`src/rtl/demux_pkg.sv`:
```
`default_nettype none
// +--------------------------------------------------------------------+
// | demux_pkg                                                          |
// | Shared constants and channel state type for the 1x4 stream demux.  |
// | Revision: 1.0                                                      |
// +--------------------------------------------------------------------+
package demux_pkg;

    localparam int NUM_CH = 4;
    localparam int SEL_W  = 2;

    typedef enum logic [0:0] {
        EMPTY = 1'b0,
        FULL  = 1'b1
    } chan_state_t;

endpackage
`default_nettype wire

```
`src/rtl/demux_chan_reg.sv`:
```
`default_nettype none
// +--------------------------------------------------------------------+
// | demux_chan_reg                                                     |
// | One-entry holding register for a single demux output channel.     |
// | Optional per-channel drain counter when DEMUX_STATS_EN is defined. |
// | Revision: 1.0                                                      |
// +--------------------------------------------------------------------+
module demux_chan_reg
    import demux_pkg::*;
#(
    parameter int DATA_W = 8
`ifdef DEMUX_STATS_EN
    ,
    parameter int CNT_W  = 16
`endif
) (
    input  logic              clk,
    input  logic              rst_n,
    input  logic              load,
    input  logic [DATA_W-1:0] in_data,
    input  logic              out_ready,
    output logic [DATA_W-1:0] out_data,
    output logic              out_valid
`ifdef DEMUX_STATS_EN
    ,
    output logic [CNT_W-1:0]  beat_cnt
`endif
);

    chan_state_t       r_state;
    logic [DATA_W-1:0] r_data;
    logic              w_drain;

    assign out_valid = (r_state == FULL);
    assign out_data  = r_data;
    assign w_drain   = out_valid & out_ready;

    // A load always wins over a drain, so FULL persists on drain+load.
    always_ff @(posedge clk or negedge rst_n) begin
        if (!rst_n) begin
            r_state <= EMPTY;
            r_data  <= '0;
        end else begin
            case (r_state)
                EMPTY:   if (load) r_state <= FULL;
                FULL:    if (w_drain && !load) r_state <= EMPTY;
                default: r_state <= EMPTY;
            endcase
            if (load) r_data <= in_data;
        end
    end

`ifdef DEMUX_STATS_EN
    logic [CNT_W-1:0] r_cnt;

    always_ff @(posedge clk or negedge rst_n) begin
        if (!rst_n) begin
            r_cnt <= '0;
        end else if (w_drain) begin
            r_cnt <= r_cnt + 1'b1;
        end
    end

    assign beat_cnt = r_cnt;
`endif

endmodule
`default_nettype wire

```
`src/rtl/demux_1x4_stream.sv`:
```
`default_nettype none
// +--------------------------------------------------------------------+
// | demux_1x4_stream                                                   |
// | Registered 1-to-4 valid/ready stream demultiplexer.                |
// | Define DEMUX_STATS_EN to add per-channel delivered-beat counters.  |
// | Revision: 1.0                                                      |
// +--------------------------------------------------------------------+
module demux_1x4_stream
    import demux_pkg::*;
#(
    parameter int DATA_W = 8,
    parameter int CNT_W  = 16
) (
    input  logic                     clk,
    input  logic                     rst_n,
    input  logic [DATA_W-1:0]        in_data,
    input  logic [SEL_W-1:0]         in_sel,
    input  logic                     in_valid,
    output logic                     in_ready,
    output logic [NUM_CH*DATA_W-1:0] out_data,
    output logic [NUM_CH-1:0]        out_valid,
    input  logic [NUM_CH-1:0]        out_ready
`ifdef DEMUX_STATS_EN
    ,
    output logic [NUM_CH*CNT_W-1:0]  beat_cnt
`endif
);

    logic [NUM_CH-1:0] w_load;

    // Only the selected channel can stall the producer.
    assign in_ready = ~out_valid[in_sel] | out_ready[in_sel];

    for (genvar k = 0; k < NUM_CH; k++) begin : g_chan
        assign w_load[k] = in_valid & in_ready & (in_sel == SEL_W'(k));

        demux_chan_reg #(
            .DATA_W (DATA_W)
`ifdef DEMUX_STATS_EN
            ,
            .CNT_W  (CNT_W)
`endif
        ) u_chan (
            .clk       (clk),
            .rst_n     (rst_n),
            .load      (w_load[k]),
            .in_data   (in_data),
            .out_ready (out_ready[k]),
            .out_data  (out_data[k*DATA_W +: DATA_W]),
            .out_valid (out_valid[k])
`ifdef DEMUX_STATS_EN
            ,
            .beat_cnt  (beat_cnt[k*CNT_W +: CNT_W])
`endif
        );
    end

endmodule
`default_nettype wire

```
`config.mk`:
```
export PLATFORM = asap7
export DESIGN_NAME = demux_1x4_stream
export DESIGN_NICKNAME = d
export VERILOG_FILES = /design/src/rtl/demux_pkg.sv /design/src/rtl/demux_chan_reg.sv /design/src/rtl/demux_1x4_stream.sv
export SDC_FILE = /design/constraint.sdc
export NUM_CORES = 1
export LEC_CHECK = 0
export BUFFER_PORTS_ARGS = -buffer_cell BUFx4_ASAP7_75t_R
export CORE_MARGIN = 2.5
export CORE_UTILIZATION = 53
export CORNER = WC
export DETAILED_ROUTE_END_ITERATION = 6
export GPL_ROUTABILITY_DRIVEN = 0
export PLACE_DENSITY_LB_ADDON = 0.05
export SLEW_MARGIN = 20
export SYNTH_ARGS = -nofsm -noshare
export SYNTH_HDL_FRONTEND = slang
export SYNTH_SLANG_ARGS = --single-unit
export TNS_END_PERCENT = 100
```
`constraint.sdc`:
```
# times in ps, capacitances in fF
create_clock -name clk -period 350 [get_ports clk]
set_input_delay 70 -clock clk [delete_from_list [all_inputs] [get_ports clk]]
set_output_delay 70 -clock clk [all_outputs]
set_load 10 [all_outputs]
```
==> results of run 1 <==
-- critical path: cells and delay by family, from the launching register on --
family	cells	cell delay, ps
and+or+nand+nor	1	52
DFF	1	101
AOI/OAI and AO/OA	2	96
buffers and inverters	1	34
-- worst max-delay path by stage --
stage,slack [ps],depth (start not counted),end
3_3_place_gp,-30,5,in_ready
2_1_floorplan,12,3,in_ready
6_report,-79,4,in_ready
5_1_grt,-93,4,in_ready
3_5_place_dp,-30,5,in_ready
4_1_cts,-81,4,in_ready
-- power groups by stage --
stage | clock network, uW | registers [uW] | logic (uW)
final | 52.1 | 108 | 152
after global placement | 0 | 110 | 151
after floorplan | 0 | 110 | 109
after CTS | 53.0 | 108 | 153
after global routing | 56.2 | 109 | 157
after detailed placement | 0 | 111 | 152
-- area by class of cell --
| class | count | area [um^2] |
|---|---|---|
| flip-flops and latches | 36 | 13.6 |
| fillers | 246 | 10.4 |
| multi-input cells | 84 | 8.24 |
| repair buffers | 63 | 6.40 |
| inverters | 39 | 1.74 |
| tie cells | 36 | 1.57 |
| well taps | 48 | 1.40 |
| clock buffers | 8 | 0.685 |
-- metal layers --
metal  wire length (um)  GRT usage, %  up-vias
M7                    0             0        -
M5                   62          3.04        0
M1                    -             -      715
M4                   79          2.95       40
M6                    0             0        0
M2                  184          9.85     1036
M3                  270          9.71      139
-- cells by family (layout without fill, tap and decap cells) --
logic type | after synthesis | in the layout
other | 1 | 36
AOI/OAI and AO/OA | 39 | 39
buffers and inverters | 52 | 110
DFF | 36 | 36
and+or+nand+nor | 45 | 45
-- through the flow --
stage	instances	area, um^2	worst slack (ps)	util [%]
after floorplan	208	26.5	12.0	-
after detailed placement	306	32.7	-30.5	74.2
after global placement	306	32.7	-30.1	74.2
after global routing	314	33.7	-93.1	76.4
after CTS	314	33.5	-81.4	76.0
final	314	33.7	-78.9	76.4
-- flip-flops by register name, indices dropped and copies added (netlist names) --
register and flops:
g_chan.u_chan.out_data 32, g_chan.u_chan.out_valid 4
-- Yosys cell counts (2+ instances only) --
master,n,area share (%)
AND3x1,14,4.9
AO21x1,17,6.0
BUFx2,7,2.0
BUFx6f,5,2.9
DFFASRHQNx1,36,55
INVx1,39,6.8
NAND2x1,3,1.1
NAND2x2,2,1.2
NOR2x1,2,0.70
OA211x2,3,1.4
OA21x2,19,7.8
OR2x2,4,1.4
OR3x1,2,0.70
OR4x1,8,3.3
OR5x1,8,3.7
-- timing repair --
item / 4_1_cts / 5_1_grt
resized for setup: 6 / 9
endpoints found under the setup margin: 4 / 5
cloned: 0 / 0
==> results_dict.tcl, run 1 <==
set metrics [dict create \
    status "finished, violations left" \
    violations "negative setup slack" \
    worstSetupPathType "reg2out" \
    via_per_inst 6.15 \
    path_cells "OR3x1 > OA211x2 > AO21x2 > BUFx6f" \
    wire_per_inst_um 1.90 \
    wl_um 597 \
    htreeDepth 2 \
    fin_nets 282 \
    diodes 0 \
    die_w_um 11.9 \
    synth_cell_types 19 \
    startpoint_type "flip-flop" \
    grt_pass1_wl_um 899 \
    synth_compound_area_share_pct 15.1 \
    setup_viol 1 \
    end_kind "output port" \
    worst_slack_ps -78.9 \
    maxSlewViolCount 0 \
    synth_area_um2 24.9 \
    most-common-layout-cells "BUFx4 (48), INVx1 (37), DFFASRHQNx1 (36), TIEHIx1 (36), OA21x2 (19)" \
    fin_setup_tns_ps -78.9 \
    io_buffer_count 53 \
    chipHeight_um 11.9 \
    root_buffer "BUFx2" \
    p_leak_uw 0.328 \
    maxCapViolations 0 \
    synth_ff_type "DFFASRHQNx1" \
    dr.pass1.iters 4 \
    cts_setup_buffers 0 \
    drtIter0Drc 30 \
    pwr-share-clk_pct 16.7 \
    report.final.hold_viol_count 0 \
    start_util_pct 56.6 \
    crit_fanout 2 \
    slew_headroom_pct 59.8 \
    period_needed_ps 429 \
    hold_path.class "in2async" \
    grt_pass1_vias 1768 \
    worstReg2RegStart "g_chan[2].u_chan.out_valid" \
    worst_slew_pin_slew_ps 129 \
    path_clk_slew_ps 47 \
    reg2reg_to "g_chan[2].u_chan.out_data[7]" \
    ios 54 \
    slowest_stage "DFFASRHQNx1" \
    timing.hold.ws_ps 8.47 \
    internal_power_uw 178 \
    synthSimpleGateAreaFrac_pct 17.8 \
    synth_adder_area_share_pct 0 \
    drc 0 \
    combPwrFrac_pct 48.6 \
    dpl.hpwl_um 481 \
    irDropWorstVdd_mv 1.81 \
    dieArea_um2 141 \
    final_common_cell "BUFx4" \
    rsz0062_at_grt "true" \
    clock_skew_ps 7.83 \
    clk_latency_ps 76 \
    syn2layout_area_growth_pct 35.0 \
    seqPwrFrac_pct 34.7 \
    cp.required_ps 280 \
    vias 1930 \
    coreArea_um2 44.1 \
    yosys_warnings 1 \
    r2r_slack_ps 19 \
    cts_buffers 5 \
    synthCells 173 \
    switching_share_pct 43.0 \
    rows 24 \
    cts_tree "built" \
    synth_comb_area_leader "simple AND/OR/NAND/NOR gates" \
    total_power_uw 312 \
    globalRouteOverflowTotal 0 \
    crit_arrival_ps 359 \
    antenna_left 0 \
    groute.usage.overall_pct 5.18 \
    seq_area_frac_synth_pct 54.7 \
    ys_ff_latch 36 \
    drive_above_1_share_pct 38.7 \
    hold_buffers 0 \
    p_per_area_nw_per_um2 9270 \
    startpoint "g_chan[1].u_chan.out_valid" \
    grt_max_degree 37 \
    synth_xor_area_share_pct 0 \
    finalCritPeriodShare_pct 123 \
    rr_worst_depth 4 \
    cts_buffer_depth 2 \
    fmax_ghz 2.33 \
    synthArstFlopShare_pct 100 \
    cpPeakStageDelay_ps 101 \
    cts_sinks 36 \
    syn-mean-instance-area_um2 0.144 \
    p_sw_uw 134 \
]
(Power assumes the default switching activity.)
==> run 2, diff against run 1 <==
Settings changed: MAX_ROUTING_LAYER from default to M5.
==> run 2 against run 1 <==
  * The flow still finishes with violations (negative setup slack)
  * Sequential share of layout area unchanged
  * Combinational power about the same
  * Utilization unchanged
  * Fmax down 0.20%
  * Non-clock buffer count unchanged
  * Hold slack better by 0.68 ps
  * Global-route usage up 1.6 points
  * Sequential power about the same
  * Die area unchanged
  * Cell count unchanged
  * Wire length up 0.50%
  * Largest power group unchanged
  * Highest routed layer unchanged
==> results_dict.tcl, run 2 (synthesis results as in run 1) <==
set metrics [dict create \
    status "finished, violations left" \
    violations "negative setup slack" \
    htreeDepth 2 \
    worst_slew_pin_slew_ps 128 \
    hold_path.class "in2async" \
    startpoint_type "flip-flop" \
    start_util_pct 56.6 \
    fin_nets 282 \
    most-common-layout-cells "BUFx4 (48), INVx1 (37), DFFASRHQNx1 (36), TIEHIx1 (36), OA21x2 (19)" \
    drc 0 \
    p_leak_uw 0.328 \
    dpl.hpwl_um 481 \
    reg2reg_to "g_chan[2].u_chan.out_data[7]" \
    clk_latency_ps 76 \
    cts_sinks 36 \
    dp_slack_ps -30.5 \
    setup_viol 1 \
    p_per_area_nw_per_um2 9270 \
    crit_fanout 2 \
    chipHeight_um 11.9 \
    cts_buffers 5 \
    cpPeakStageDelay_ps 101 \
    rows 24 \
    slowest_stage "DFFASRHQNx1" \
    drtIter0Drc 60 \
    rr_worst_depth 4 \
    finalCritPeriodShare_pct 123 \
    syn2layout_area_growth_pct 35.0 \
    fmax_ghz 2.33 \
    maxCapViolations 0 \
    die_w_um 11.9 \
    globalRouteOverflowTotal 0 \
    groute.usage.overall_pct 6.77 \
    maxSlewViolCount 0 \
    path_cells "OR3x1 > OA211x2 > AO21x2 > BUFx6f" \
    slew_headroom_pct 59.9 \
    grt_pass1_vias 1743 \
    cp.required_ps 280 \
    wl_um 600 \
    vias 1870 \
    place_area_um2 32.7 \
    diodes 0 \
    final_common_cell "BUFx4" \
    grt_pass1_wl_um 904 \
    crit_arrival_ps 360 \
    r2r_slack_ps 20 \
    dieArea_um2 141 \
    worst_slack_ps -79.8 \
    clock_skew_ps 7.70 \
    ios 54 \
    worstReg2RegStart "g_chan[2].u_chan.out_valid" \
    via_per_inst 5.96 \
    period_needed_ps 430 \
    cts_tree "built" \
    largest_reg_flops 32 \
    grt_max_degree 37 \
    cts_setup_buffers 0 \
    rsz0062_at_grt "true" \
    end_kind "output port" \
    worstSetupPathType "reg2out" \
    cts_buffer_depth 2 \
    coreArea_um2 44.1 \
    hold_buffers 0 \
    nFillCells 249 \
    io_buffer_count 53 \
    fin_setup_tns_ps -79.8 \
    antenna_left 0 \
    wire_per_inst_um 1.91 \
    postLayoutCellArea_um2 33.7 \
    irDropWorstVdd_mv 1.88 \
    root_buffer "BUFx2" \
    report.final.hold_viol_count 0 \
    dr.pass1.iters 3 \
    path_clk_slew_ps 49 \
    drive_above_1_share_pct 38.7 \
]
==> run 2: cell counts in the layout (fill, tap and decap cells not counted) <==
No cell type changed its count.
==> run 2: worst max-delay path: cells and delay by family, from the launching register on <==
kind / cells / cell delay, ps
simple gates: 1 / 52
buf+inv: 1 / 35
flops: 1 / 101
compound gates: 2 / 96
==> run 2: report_power, final <==
| group | internal, uW | switching (uW) |
|---|---|---|
| registers | 103 | 5.02 |
| logic | 51.4 | 100 |
| clock network | 23.2 | 28.9 |
| total | 178 | 134 |
==> run 2: repair_timing <==
item / CTS / global route
gates cloned: 0 / 0
setup endpoints to repair: 4 / 5
gates resized for setup: 6 / 9
==> run 2: how the worst max path moves through the flow <==
stage / startpoint / endpoint / cells past startpoint
floorplan: g_chan[1].u_chan.out_valid / in_ready / 3
detailed placement: in_sel[1] / in_ready / 5
finish: g_chan[1].u_chan.out_valid / in_ready / 4
global route: g_chan[1].u_chan.out_valid / in_ready / 4
global placement: in_sel[1] / in_ready / 5
CTS: g_chan[1].u_chan.out_valid / in_ready / 4
==> run 2: layout make-up <==
class	instances	area, um^2	share of cell area, %
sequential	36	13.6	40.5
multi-input combinational	84	8.24	24.5
timing repair buffer	63	6.40	19.0
inverter	39	1.74	5.15
tie	36	1.57	4.68
tap	48	1.40	4.16
clock buffer	8	0.685	2.03
==> run 2: stage by stage <==
stage / instances / total power [uW] / util (%) / hold WS (ps)
6_report: 314 / 312 / 76.4 / 9.15
5_1_grt: 314 / 323 / 76.4 / 5.31
4_1_cts: 314 / 314 / 76.0 / 8.78
3_5_place_dp: 306 / 263 / 74.2 / 102
3_3_place_gp: 306 / 261 / 74.2 / 102
2_1_floorplan: 208 / 219 / - / 41.8
==> run 2: routing by layer <==
layer	global-route usage [%]	wire length, um	vias up
M7	-	0	-
M6	-	0	0
M5	2.57	53	0
M4	3.15	82	39
M3	10.3	280	131
M2	9.49	183	985
M1	-	-	715
==> run 3, diff against run 2 <==
Settings changed: SETUP_SLACK_MARGIN from default to 15.0.
==> run 3 against run 2 <==
  * The flow still finishes with violations (negative setup slack)
  * Cell count rose by 1.9%
  * Global-route usage about the same
  * Critical path type unchanged
  * Setup slack improved by 0.24 ps
==> results_dict.tcl, run 3 (synthesis results as in run 1) <==
set metrics [dict create \
    status "finished, violations left" \
    violations "negative setup slack" \
    chipHeight_um 11.9 \
    maxCapViolations 0 \
    startpoint "g_chan[1].u_chan.out_valid" \
    groute.usage.overall_pct 6.79 \
    report.final.hold_viol_count 0 \
    grt_max_degree 37 \
    cp.required_ps 280 \
    most-common-layout-cells "INVx1 (36), DFFASRHQNx1 (36), TIEHIx1 (36), BUFx4 (36), OA21x2 (19)" \
    drive_above_1_share_pct 40.4 \
    nFillCells 234 \
    vias 1892 \
    crit_fanout 2 \
    cpLargestDelayFamily "flip-flops" \
    seq_area_um2 13.6 \
    wl_m2_um 182 \
    wl_m4_um 72 \
    dr.pass1.iters 3 \
    rows 24 \
    cts_tree "built" \
    drc 0 \
    coreArea_um2 44.1 \
    cts_buffer_depth 2 \
    maxSlewViolCount 0 \
    crit_buf_inv 1 \
    startpoint_type "flip-flop" \
    via_per_inst 5.91 \
    fin_util_pct 78.7 \
    end_kind "output port" \
    ios 54 \
    dpl.hpwl_um 471 \
    total_power_uw 331 \
    start_util_pct 56.6 \
    drtIter0Drc 30 \
    p_leak_uw 0.350 \
    fin_nets 288 \
    wl_m3_um 272 \
    place_area_um2 33.1 \
    path_cells "OR3x1 > OA211x2 > AO21x2 > BUFx6f" \
    cts_buffers 5 \
    cts_sinks 36 \
    globalRouteOverflowTotal 0 \
    crit_arrival_ps 360 \
    rsz0062_at_grt "true" \
    period_needed_ps 430 \
    worst_slew_pin_slew_ps 127 \
    diodes 0 \
    io_buffer_count 53 \
    stdcell_count 320 \
    wire_per_inst_um 1.84 \
    clk_latency_ps 76 \
    antenna_left 0 \
    worstReg2RegStart "g_chan[0].u_chan.out_valid" \
    timing.hold.ws_ps 5.42 \
    fmax_ghz 2.33 \
    hold_path.class "in2async" \
    grt_pass1_vias 1782 \
    htreeDepth 2 \
    setup_viol 2 \
    grt_pass1_wl_um 913 \
    hold_buffers 0 \
    worst_slack_ps -79.5 \
    die_w_um 11.9 \
    worstSetupPathType "reg2out" \
    slew_headroom_pct 60.5 \
    wl_um 588 \
    p_per_area_nw_per_um2 9530 \
    syn2layout_area_growth_pct 39.0 \
    path_clk_slew_ps 52 \
    cpPeakStageDelay_ps 100 \
    irDropWorstVdd_mv 1.86 \
    clock_skew_ps 6.67 \
    root_buffer "BUFx2" \
    finalCritPeriodShare_pct 123 \
    dieArea_um2 141 \
    slowest_stage "DFFASRHQNx1" \
    multi_input_area_um2 8.24 \
    postLayoutCellArea_um2 34.7 \
    largest_reg_flops 32 \
    dp.cells 310 \
]
run 3: cell count changes in the layout (fill, tap and decap cells not counted), sizes merged:
cell / delta
BUF: +6
run 3: where the power goes:
part	switching [uW]	internal, uW	total [uW]
Sequential	4.99	103	108
Combinational	101	53.1	155
Clock	29.9	37.6	67.5
run 3: area by class of cell:
type / count / area share, %
repair buffers: 69 / 20.6
flip-flops and latches: 36 / 39.3
well taps: 48 / 4.04
tie cells: 36 / 4.54
clock buffers: 8 / 2.73
multi-input cells: 84 / 23.7
inverters: 39 / 5.04
run 3: metrics by stage:
| stage | setup TNS (ps) | setup slack, ps |
|---|---|---|
| final | -93.2 | -79.5 |
| after global routing | -122 | -94.7 |
| after CTS | -97.6 | -81.1 |
| after detailed placement | -30.5 | -30.5 |
| after global placement | -30.1 | -30.1 |
| after floorplan | 0 | 12.3 |
run 3: repair_timing:
action,CTS,global route
endpoints found under the setup margin,5,17
resized for setup,17,14
setup buffers,1,2
pin swaps,1,0
run 3: path summary, 6_finish.rpt:
path                       depth (start not counted)                      endpoint  slack [ps]
setup reg to reg                                   5  g_chan[0].u_chan.out_data[0]          30
max in group asynchronous                          1  g_chan[1].u_chan.out_data[7]         300
hold / removal                                     1  g_chan[0].u_chan.out_data[5]           5
setup / recovery                                   4                      in_ready         -80
hold reg to reg                                    2  g_chan[3].u_chan.out_data[4]         101
min in group clk                                   3    g_chan[2].u_chan.out_valid          32
run 3: metal layers:
layer	GRT usage [%]	vias to the layer above	share of wire, %
M7	-	-	0
M6	-	0	0
M5	3.07	0	10
M4	2.75	44	12
M3	10.2	136	46
M2	9.58	985	31
M1	-	727	-
